--- config.mk ---
export PLATFORM = ihp-sg13g2
export DESIGN_NAME = tt_sweep_capture
export DESIGN_NICKNAME = d
export VERILOG_FILES = /design/src/rtl/tt_pkg.sv /design/src/rtl/tt_settle_timer.sv /design/src/rtl/tt_sweep_capture.sv
export SDC_FILE = /design/constraint.sdc
export NUM_CORES = 1
export LEC_CHECK = 0
export BUFFER_PORTS_ARGS = -buffer_cell sg13g2_buf_2
export CAP_MARGIN = 20
export CORE_UTILIZATION = 51
export CTS_CLUSTER_DIAMETER = 120
export CTS_CLUSTER_SIZE = 5
export DETAILED_ROUTE_END_ITERATION = 12
export PLACE_DENSITY = 0.86
export SKIP_LAST_GASP = 1
export SYNTH_ARGS = -nofsm -noshare
export SYNTH_HDL_FRONTEND = slang
export SYNTH_SLANG_ARGS = --single-unit
export TNS_END_PERCENT = 10
--- constraint.sdc ---
create_clock -name clk -period 0.9 [get_ports clk]
set_input_delay 0.135 -clock clk [delete_from_list [all_inputs] [get_ports clk]]
set_output_delay 0.135 -clock clk [all_outputs]
set_load 0.05 [all_outputs]
--- src/rtl/tt_pkg.sv ---
// Shared types and helpers for the truth-table sweep reader.
// Holds the sweep FSM state encoding and the binary-to-Gray helper.
package tt_pkg;

    localparam int N_IN_DEF = 3;
    localparam int TT_W_DEF = 2 ** N_IN_DEF;

    typedef enum logic [1:0] {
        IDLE,
        SETTLE,
        SAMPLE,
        DONE
    } tt_state_e;

    function automatic logic [7:0] bin2gray(input logic [7:0] b);
        return b ^ (b >> 1);
    endfunction

endpackage

--- src/rtl/tt_settle_timer.sv ---
// Loadable down-counter that flags when the settle wait has elapsed.
// Holds at zero once expired until it is reloaded.
module tt_settle_timer #(
    parameter int W = 8
) (
    input  logic         clk_i,
    input  logic         rst_ni,
    input  logic         load_i,
    input  logic [W-1:0] load_val_i,
    input  logic         en_i,
    output logic         expired_o
);

    logic [W-1:0] cnt_q;

    // Load takes priority; otherwise count down while enabled.
    always_ff @(posedge clk_i or negedge rst_ni) begin
        if (!rst_ni) begin
            cnt_q <= '0;
        end else if (load_i) begin
            cnt_q <= load_val_i;
        end else if (en_i && (cnt_q != '0)) begin
            cnt_q <= cnt_q - 1'b1;
        end
    end

    assign expired_o = (cnt_q == '0);

endmodule

--- src/rtl/tt_sweep_capture.sv ---
// Sweeps every input row of a truth-table function and captures its code.
// Optional TT_SWEEP_GRAY_EN drives rows in Gray order.
module tt_sweep_capture
    import tt_pkg::*;
#(
    parameter int N_IN          = N_IN_DEF,
    parameter int SETTLE_CYCLES = 4,
    localparam int TT_W         = 2 ** N_IN
) (
    input  logic            clk,
    input  logic            rst_n,
    input  logic            start,
    input  logic [TT_W-1:0] expected,
    output logic [N_IN-1:0] stim,
    input  logic            resp,
    output logic            busy,
    output logic            done,
    output logic [TT_W-1:0] result,
    output logic            match
);

    localparam logic [7:0] LOAD_VAL =
        (SETTLE_CYCLES > 0) ? 8'(SETTLE_CYCLES - 1) : 8'd0;

    // With no settle wait, each new stimulus is sampled on the next edge.
    localparam tt_state_e AFTER_STIM =
        (SETTLE_CYCLES == 0) ? SAMPLE : SETTLE;

    tt_state_e       state_q;
    logic [N_IN-1:0] row_q;
    logic [N_IN-1:0] stim_q;
    logic [TT_W-1:0] exp_q;
    logic [TT_W-1:0] result_q;
    logic            busy_q;
    logic            done_q;
    logic            match_q;

    logic [N_IN-1:0] row_nxt;
    logic [N_IN-1:0] stim_nxt;
    logic [N_IN-1:0] bit_idx;
    logic            last_row;
    logic            tmr_load;
    logic            tmr_en;
    logic            tmr_expired;

    assign row_nxt  = row_q + 1'b1;
    assign last_row = (row_q == N_IN'(TT_W - 1));

`ifdef TT_SWEEP_GRAY_EN
    assign stim_nxt = N_IN'(bin2gray(8'(row_nxt)));
`else
    assign stim_nxt = row_nxt;
`endif

    // Pattern p lands in bit TT_W-1-p, which is the bitwise inverse of p.
    assign bit_idx = ~stim_q;

    assign tmr_load = ((state_q == IDLE) && start) ||
                      ((state_q == SAMPLE) && !last_row);
    assign tmr_en   = (state_q == SETTLE);

    tt_settle_timer #(
        .W(8)
    ) u_timer (
        .clk_i     (clk),
        .rst_ni    (rst_n),
        .load_i    (tmr_load),
        .load_val_i(LOAD_VAL),
        .en_i      (tmr_en),
        .expired_o (tmr_expired)
    );

    // Sweep sequencer with registered outputs and in-place result assembly.
    always_ff @(posedge clk or negedge rst_n) begin
        if (!rst_n) begin
            state_q  <= IDLE;
            row_q    <= '0;
            stim_q   <= '0;
            exp_q    <= '0;
            result_q <= '0;
            busy_q   <= 1'b0;
            done_q   <= 1'b0;
            match_q  <= 1'b0;
        end else begin
            unique case (state_q)
                IDLE: begin
                    done_q <= 1'b0;
                    if (start) begin
                        exp_q    <= expected;
                        row_q    <= '0;
                        stim_q   <= '0;
                        result_q <= '0;
                        match_q  <= 1'b0;
                        busy_q   <= 1'b1;
                        state_q  <= AFTER_STIM;
                    end
                end
                SETTLE: begin
                    if (tmr_expired) begin
                        state_q <= SAMPLE;
                    end
                end
                SAMPLE: begin
                    result_q[bit_idx] <= resp;
                    if (!last_row) begin
                        row_q   <= row_nxt;
                        stim_q  <= stim_nxt;
                        state_q <= AFTER_STIM;
                    end else begin
                        state_q <= DONE;
                    end
                end
                DONE: begin
                    done_q  <= 1'b1;
                    busy_q  <= 1'b0;
                    stim_q  <= '0;
                    match_q <= (result_q == exp_q);
                    state_q <= IDLE;
                end
                default: begin
                    state_q <= IDLE;
                end
            endcase
        end
    end

    assign stim   = stim_q;
    assign busy   = busy_q;
    assign done   = done_q;
    assign result = result_q;
    assign match  = match_q;

endmodule

==> results of run 1 <==
## through the flow
stage	worst slack (ps)	std cells
global placement	23.7	220
CTS	-1.61	234
detailed placement	-8.92	220
floorplan	-4.76	171
global route	-34.3	240
finish	9.48	240
## report_power, final
| group | switching (uW) | internal (uW) |
|---|---|---|
| clock | 384 | 383 |
| combinational | 1170 | 960 |
| sequential | 343 | 2930 |
| total | 1900 | 4270 |
## final cells by class
class                           count  area [um^2]  area share (%)
Inverter                           11         61.7            1.60
Timing Repair Buffer               58          537            13.9
Multi-Input combinational cell    122         1380            35.8
Clock buffer                        9          131            3.38
Clock inverter                      5         27.2           0.705
Sequential cell                    35         1720            44.6
## worst paths after layout
check / endpoint / depth (start not counted) / start
worst max-delay path: u_timer.cnt_q[0] / 4 / u_timer.cnt_q[4]
worst min-delay path: exp_q[0] / 2 / expected[0]
worst max register to register: u_timer.cnt_q[0] / 4 / u_timer.cnt_q[4]
worst min register to register: match / 2 / match
max in group asynchronous: exp_q[3] / 2 / rst_n
min in group asynchronous: result[5] / 1 / rst_n
## cell usage after synthesis, types with 2 or more instances
cell | instances | area (um^2)
dfrbpq_1 | 35 | 1710
o21ai_1 | 18 | 163
mux2_1 | 13 | 236
nand2_1 | 13 | 94.3
inv_1 | 10 | 54.4
nand3_1 | 10 | 90.7
a21oi_1 | 8 | 72.6
xor2_1 | 7 | 102
nor2_1 | 6 | 43.5
nor3_1 | 6 | 54.4
and2_1 | 4 | 36.3
nand2b_1 | 4 | 36.3
nand4_1 | 3 | 32.7
nor4_2 | 3 | 65.3
xnor2_1 | 3 | 43.5
a221oi_1 | 2 | 29.0
a22oi_1 | 2 | 21.7
and3_1 | 2 | 25.4
nand2_2 | 2 | 21.8
nand2b_2 | 2 | 29.0
nor2b_1 | 2 | 18.1
nor2b_2 | 2 | 25.4
nor3_2 | 2 | 32.7
## per-layer routing
layer | share of wire (%) | track usage [%] | vias up | wire, um
Metal5 | 0 | 0 | - | 0
Metal4 | 2.6 | 0 | 0 | 145
Metal3 | 44 | 9.60 | 42 | 2440
Metal2 | 54 | 16.8 | 641 | 3010
Metal1 | - | - | 760 | -
## what timing repair did
item                                    4_1_cts  5_1_grt
endpoints found under the setup margin        3       19
pin swaps                                     1        5
setup buffers                                 0        7
resized for setup                             2        5
## cells by family after synthesis
group,count (synthesis)
AND/OR/NAND/NOR,67
flip-flops,35
AO/OA/AOI/OAI,32
buffers and inverters,14
multiplexers,13
XOR/XNOR,10
## sequential cells by signal, indices dropped and copies added, names as in the netlist
signal         count
row_q              3
stim               3
match              1
u_timer.cnt_q      8
state_q            2
result             8
busy               1
done               1
exp_q              8
## worst register-to-register path, stage delays in order (launching register included)
cell      delay, ps
dfrbpq_2        200
nor4_2          200
a21oi_2         130
nand2b_1        130
mux2_1          120
==> results.cfg, run 1 <==
[timing]
hold_viol = 0
finClkSkew_ps = 3.43
drv_fanout = 0
tns_ps = 0
finalCritPeriodShare_pct = 98.9
finalCriticalPeriod_ps = 891
final-setup-viol-count = 0
worst_pin_slew_ps = 215
maxSlewViolCount = 0
hold_ws_ps = 96.3
rsz0062_at_grt = yes
slew_headroom_pct = 91.4
max_freq_mhz = 1120

[yosys]
synth_comb_area_leader = simple AND/OR/NAND/NOR gates
synth.distinct_cells = 35
synth_compound_gate_area_share_pct = 9.73
synth_area_um2 = 3230
synth_fp_nets = 183
synthSimpleGateAreaFrac_pct = 21.0
synth_ff_type = dfrbpq_1
synthMuxAreaShare_pct = 7.31
avgSynthCellArea_um2 = 18.9
synth-seq-cells = 35
synth_cells = 171
yosysWarningCount = 1
synthXorXnorAreaFrac_pct = 4.50
synth-seq-area-share_pct = 53.2

[cts]
clk_pin_slew_ps = 40
cts-root-buf = buf_4
cts_max_level = 3
cts_made_buffers = 9
cts_buffer_depth = 2
insertion_delay_ps = 230
numClockSinks = 35
cts_tree = done
holdBufCountCts = 0

[finish]
drive_gt1_share_pct = 26.7
syn_to_final_growth_pct = 19.7
final_core_util_pct = 64.5
final_area_um2 = 3860
diodes = 0
fillers = 302
fin_nets = 249
final_cell_mix = dfrbpq_1, buf_2, buf_1
layout_commonest_cell = dfrbpq_1

[placed_design]
numPortBuffers = 25
gp_congestion = 0.456
place_hpwl_mm = 4.27
postPlaceCellArea_um2 = 3630

[grt]
antenna_found_initial = 0
overflow = 0
grt_pass1_wl_mm = 8.94
grt_max_degree = 9
grt_pass1_vias = 1448
globalRouteTotalUtil_pct = 6.38

[floorplanning]
rows = 20
dieArea_um2 = 13100
die_h_um = 115
fp.dieW_um = 115
taps = 0
initial_core_util_pct = 53.9
ios = 26
coreArea_um2 = 5990

[pwr]
power.static_leakage_uw = 0.155
power.density_nw_per_um2 = 1600
total_power_uw = 6170
peakVddDrop_uv = 14200

[run]
max_cap_viol_count = 0

[worst_setup_path]
arrival_ps = 1010
endpoint_kind = flop
critPathBufInv = 0
path_cells = nor4_2, a21oi_2, nand2b_1, mux2_1
crit_slowest_cell = dfrbpq_2
worstPathMaxFanout = 5
criticalPathCategory = reg2reg
r2r_setup_slack_ps = 9
critPathRequiredTime_ps = 1020
cp-start-kind = flop
worst_path_largest_cell_delay_ps = 200
path_delay_family = simple AND/OR/NAND/NOR gates

[routing]
routedWlPerCell_um = 23.3
num_vias = 1443
drt-initial-drc-count = 110
routed_wl_mm = 5.59
viasPerCell = 6.01
drt_first_pass_iters = 4
drc = 0
antenna_left = 0

[hold_path]
min_path_type = in2reg

[status]
outcome = finished, final reports clean
Note: power is estimated with default switching activity, not from simulation.
==> inputs of run 2 (changes only) <==
Settings changed: CORE_UTILIZATION 51 to 57, PLACE_DENSITY 0.86 to 0.9.
Clock period 0.9 ns to 1 ns, I/O delays scaled along.
==> run 2 against run 1 <==
  * Final cell count shrank 5.4%
  * Global-route usage increased by 0.39 points
  * Maximum frequency shrank 4.0%
  * Utilization is 4.5 points higher
  * Via count is 0.28% higher
  * First-iteration DRC count rose by 34%
  * Total power fell by 13%
  * Non-clock buffer count shrank 13
  * Combinational power shrank 18%
  * Clock skew is essentially flat
  * Wire length shrank 4.0%
  * Design area fell by 3.9%
  * Critical path type unchanged
==> results.cfg, run 2 (synthesized netlist as in run 1, its figures left out) <==
[pwr]
power.density_nw_per_um2 = 1440
comb_power_share_pct = 32.6
power_switching_share_pct = 30.8
power.static_leakage_uw = 0.129
clockPowerShare_pct = 12.4
pwr-share-seq_pct = 55.0
switching_power_uw = 1640
p_int_uw = 3700
peakVddDrop_uv = 12500
total_power_uw = 5340

[finish]
final_cell_mix = dfrbpq_1, buf_2, o21ai_1
drive_gt1_share_pct = 25.6
fillers = 241
multiInputGateArea_um2 = 1370
diodes = 0
regArea_um2 = 1720
syn_to_final_growth_pct = 15.1
fin_nets = 236
layout_commonest_cell = dfrbpq_1
layout.cells.non_filler = 227

[floorplanning]
taps = 0
initial_core_util_pct = 60.0
dieArea_um2 = 12200
die_h_um = 110
coreArea_um2 = 5380
rows = 19
fp.dieW_um = 110
ios = 26

[cts]
clk_pin_slew_ps = 40
cts_buffer_depth = 2
cts_tree = done
cts_setup_buffers = 0
cts-root-buf = buf_4
holdBufCountCts = 0
cts_made_buffers = 9
insertion_delay_ps = 220
cts_max_level = 3
numClockSinks = 35

[grt]
grt_use_metal3_pct = 10.3
busiest_layer = Metal2
antenna_found_initial = 0
use_metal2_pct = 17.7
grt_pass1_wl_mm = 9.07
grt_max_degree = 9
metal4_usage_pct = 0
overflow = 0
grt_pass1_vias = 1443
globalRouteTotalUtil_pct = 6.77

[worst_setup_path]
criticalPathCategory = reg2reg
critPathRequiredTime_ps = 1080
path_cells = nor3_2, nand2_1, xnor2_1, o21ai_1
worstPathMaxFanout = 6
crit_slowest_cell = dfrbpq_1
endpoint_kind = flop
cp-start-kind = flop
worst_path_largest_cell_delay_ps = 240
r2r_setup_slack_ps = 70
arrival_ps = 1010

[timing]
maxSlewViolCount = 0
finClkSkew_ps = 2.97
worst_pin_slew_ps = 222
hold_viol = 0
worst_slack_ps = 72.6
final-setup-viol-count = 0
drv_fanout = 0
finalCritPeriodShare_pct = 92.7
max_freq_mhz = 1080
slew_headroom_pct = 91.2
tns_ps = 0
finalCriticalPeriod_ps = 927
rsz0062_at_grt = yes

[routing]
viasPerCell = 6.37
num_vias = 1447
drc = 0
wl_metal2_mm = 2.80
wl_metal4_um = 199
wl_metal3_mm = 2.37
antenna_left = 0
routed_wl_mm = 5.36
drt_first_pass_iters = 4
routedWlPerCell_um = 23.6
drt-initial-drc-count = 147

[placed_design]
numPortBuffers = 25
place_hpwl_mm = 4.07
dpl.cell_count = 213
preCtsSetupSlack_ps = 56.2
gp_congestion = 0.468

[status]
outcome = finished, final reports clean

[run]
max_cap_viol_count = 0

[hold_path]
min_path_type = in2async
[run 2: cell count changes in the layout (fill, tap and decap cells not counted)]
cell,change
dfrbpq_2,-3
buf_1,-12
nor2_1,+1
buf_4,+1
nor2_2,-1
dfrbpq_1,+3
buf_8,-3
nand2b_1,+1
buf_2,+1
nand2b_2,-1
[run 2: repair_timing]
item	4_1_cts	5_1_grt
endpoints found under the setup margin	0	12
resized for setup	0	3
endpoints found under the hold margin	0	0
[run 2: final timing paths]
path,endpoint,from,cells after the start
max in group asynchronous,result[3],rst_n,3
min reg2reg,u_timer.cnt_q[6],u_timer.cnt_q[6],2
min,u_timer.cnt_q[4],rst_n,1
max reg2reg,u_timer.cnt_q[5],u_timer.cnt_q[0],4
max,u_timer.cnt_q[5],u_timer.cnt_q[0],4
min in group clk,exp_q[6],expected[6],2
[run 2: worst max-delay path: cells and delay by family (launching register included)]
family	cells	cell delay (ps)
compound gates	1	100
xor+xnor	1	110
flops	1	240
simple gates	2	340
[run 2: metrics by stage]
stage	hold WS [ps]	area, um^2	util [%]
2_1_floorplan	246	3230	-
4_1_cts	104	3710	68.9
5_1_grt	94.7	3710	69.0
6_report	116	3710	69.0
3_5_place_dp	304	3550	66.0
3_3_place_gp	288	3550	66.0
[run 2: routing by layer]
metal	vias to the layer above	share of wire, %
Metal1	741	-
Metal2	660	52
Metal3	46	44
Metal4	0	3.7
Metal5	-	0
[run 2: cell type report]
class                   count  area share, %
multi-input cells         122           37.0
repair buffers             45           10.9
inverters                  11           1.66
clock buffers               9           3.52
flip-flops and latches     35           46.3
clock inverters             5          0.733
[run 2: power by group through the flow]
| stage | clock network (uW) | logic [uW] | registers [uW] |
|---|---|---|---|
| floorplan | 0 | 1040 | 3180 |
| global placement | 0 | 1680 | 2930 |
| detailed placement | 0 | 1710 | 2950 |
| CTS | 686 | 1740 | 2930 |
| global route | 750 | 1910 | 2980 |
| finish | 663 | 1740 | 2940 |
==> inputs of run 3 (changes only) <==
Settings changed: BUFFER_PORTS_ARGS -buffer_cell sg13g2_buf_2 to default, CORE_UTILIZATION 57 to 61, DONT_BUFFER_PORTS from default to 1, PLACE_DENSITY 0.9 to 0.89.
==> run 3 against run 2 <==
  * First-iteration DRC count down 33%
  * Worst hold slack worse by 94 ps
  * Maximum frequency shrank 2.2%
  * Largest cell class unchanged
  * Clock power up 2%
  * Critical path depth increased by 1
  * Sequential power about the same
  * Total power decreased by 1.4%
  * Global-route usage up 0.13 points
  * Flip-flop and latch count is the same
==> results.cfg, run 3 (synthesized netlist as in run 1, its figures left out) <==
[status]
outcome = finished, final reports clean

[routing]
drc = 0
num_vias = 1367
routedWlPerCell_um = 25.4
drt-initial-drc-count = 99
drt_first_pass_iters = 4
antenna_left = 0
routed_wl_mm = 5.24
viasPerCell = 6.64

[timing]
max_freq_mhz = 1050
hold_viol = 0
tns_ps = 0
slew_headroom_pct = 89.6
worst_slack_ps = 51.4
drv_fanout = 0
maxSlewViolCount = 0
finClkSkew_ps = 7.72
worst_pin_slew_ps = 261
finalCritPeriodShare_pct = 94.9
finalCriticalPeriod_ps = 949
final-setup-viol-count = 0
rsz0062_at_grt = yes
hold_ws_ps = 22.4

[grt]
grt_pass1_wl_mm = 8.45
grt_max_degree = 36
antenna_found_initial = 0
grt_pass1_vias = 1338
globalRouteTotalUtil_pct = 6.90
overflow = 0

[floorplanning]
ios = 26
taps = 0
dieArea_um2 = 11600
die_h_um = 108
initial_core_util_pct = 65.9
coreArea_um2 = 4900
fp.dieW_um = 108
rows = 18

[placed_design]
place_hpwl_mm = 4.02
numPortBuffers = 0
preCtsSetupSlack_ps = 33.1
gp_congestion = 0.497
postPlaceCellArea_um2 = 3310

[hold_path]
whs_path_depth = 2
min_path_type = in2reg
hold_start = resp
whs_endpoint = result[3]

[cts]
cts_made_buffers = 9
clk_pin_slew_ps = 40
cts_max_level = 3
numClockSinks = 35
holdBufCountCts = 0
cts-root-buf = buf_4
cts_buffer_depth = 2
insertion_delay_ps = 220
cts_tree = done

[pwr]
total_power_uw = 5270
power.static_leakage_uw = 0.108
peakVddDrop_uv = 11600
power.density_nw_per_um2 = 1500

[worst_setup_path]
worstReg2RegStart = state_q[0]
r2r_setup_slack_ps = 50
regToRegEndpoint = result[6]
cp-start-kind = flop
critPathRequiredTime_ps = 1110
criticalPathCategory = reg2reg
arrival_ps = 1060
worstPathMaxFanout = 8
r2r_cells = 5
endpoint_kind = flop

[finish]
syn_to_final_growth_pct = 8.55
final_area_um2 = 3500
drive_gt1_share_pct = 14.1
layout_commonest_cell = dfrbpq_1
fin_nets = 215
diodes = 0
final_cell_mix = dfrbpq_1, buf_1, o21ai_1

[run]
max_cap_viol_count = 0
## run 3: worst max-delay path by stage
stage | end | slack (ps) | startpoint | cells past startpoint
final | result[6] | 50 | state_q[0] | 5
after global routing | result[0] | -10 | state_q[1] | 6
after CTS | u_timer.cnt_q[3] | 40 | state_q[0] | 6
after detailed placement | u_timer.cnt_q[3] | 30 | state_q[0] | 6
after global placement | u_timer.cnt_q[0] | 90 | state_q[1] | 5
after floorplan | result[6] | 70 | state_q[1] | 5
## run 3: per-layer routing
metal	track usage, %	up-vias	wire (um)
Metal1	-	692	-
Metal2	18.3	615	2570
Metal3	10.2	60	2350
Metal4	0	0	315
Metal5	0	-	0
## run 3: area by class of cell
cell class,instances,area (um^2)
clock buffer,9,131
clock inverter,5,27.2
fill,203,1400
inverter,11,61.7
multi-input combinational,122,1370
sequential,35,1710
timing repair buffer,24,196
## run 3: power breakdown
part,internal (uW),total [uW],switching (uW)
Clock,344,673,328
Sequential,2620,2960,341
Combinational,671,1640,965
## run 3: stage by stage
step                utilization [%]  instances
detailed placement             67.7        191
global placement               67.7        191
floorplan                         -        171
global route                   71.5        206
finish                         71.5        206
CTS                            70.9        205
## run 3: worst max-delay path, stage by stage, from the launching register on
cell      delay [ps]
dfrbpq_1         230
buf_1            110
nor2b_2          130
nand2_2          100
nor3_2            90
mux2_1           180
## run 3: timing repair
| action | in CTS | in global routing |
|---|---|---|
| setup endpoints to repair | 1 | 17 |
| gates cloned | 0 | 0 |
| pin swaps | 0 | 1 |
| setup buffers | 0 | 1 |
| resized for setup | 1 | 2 |
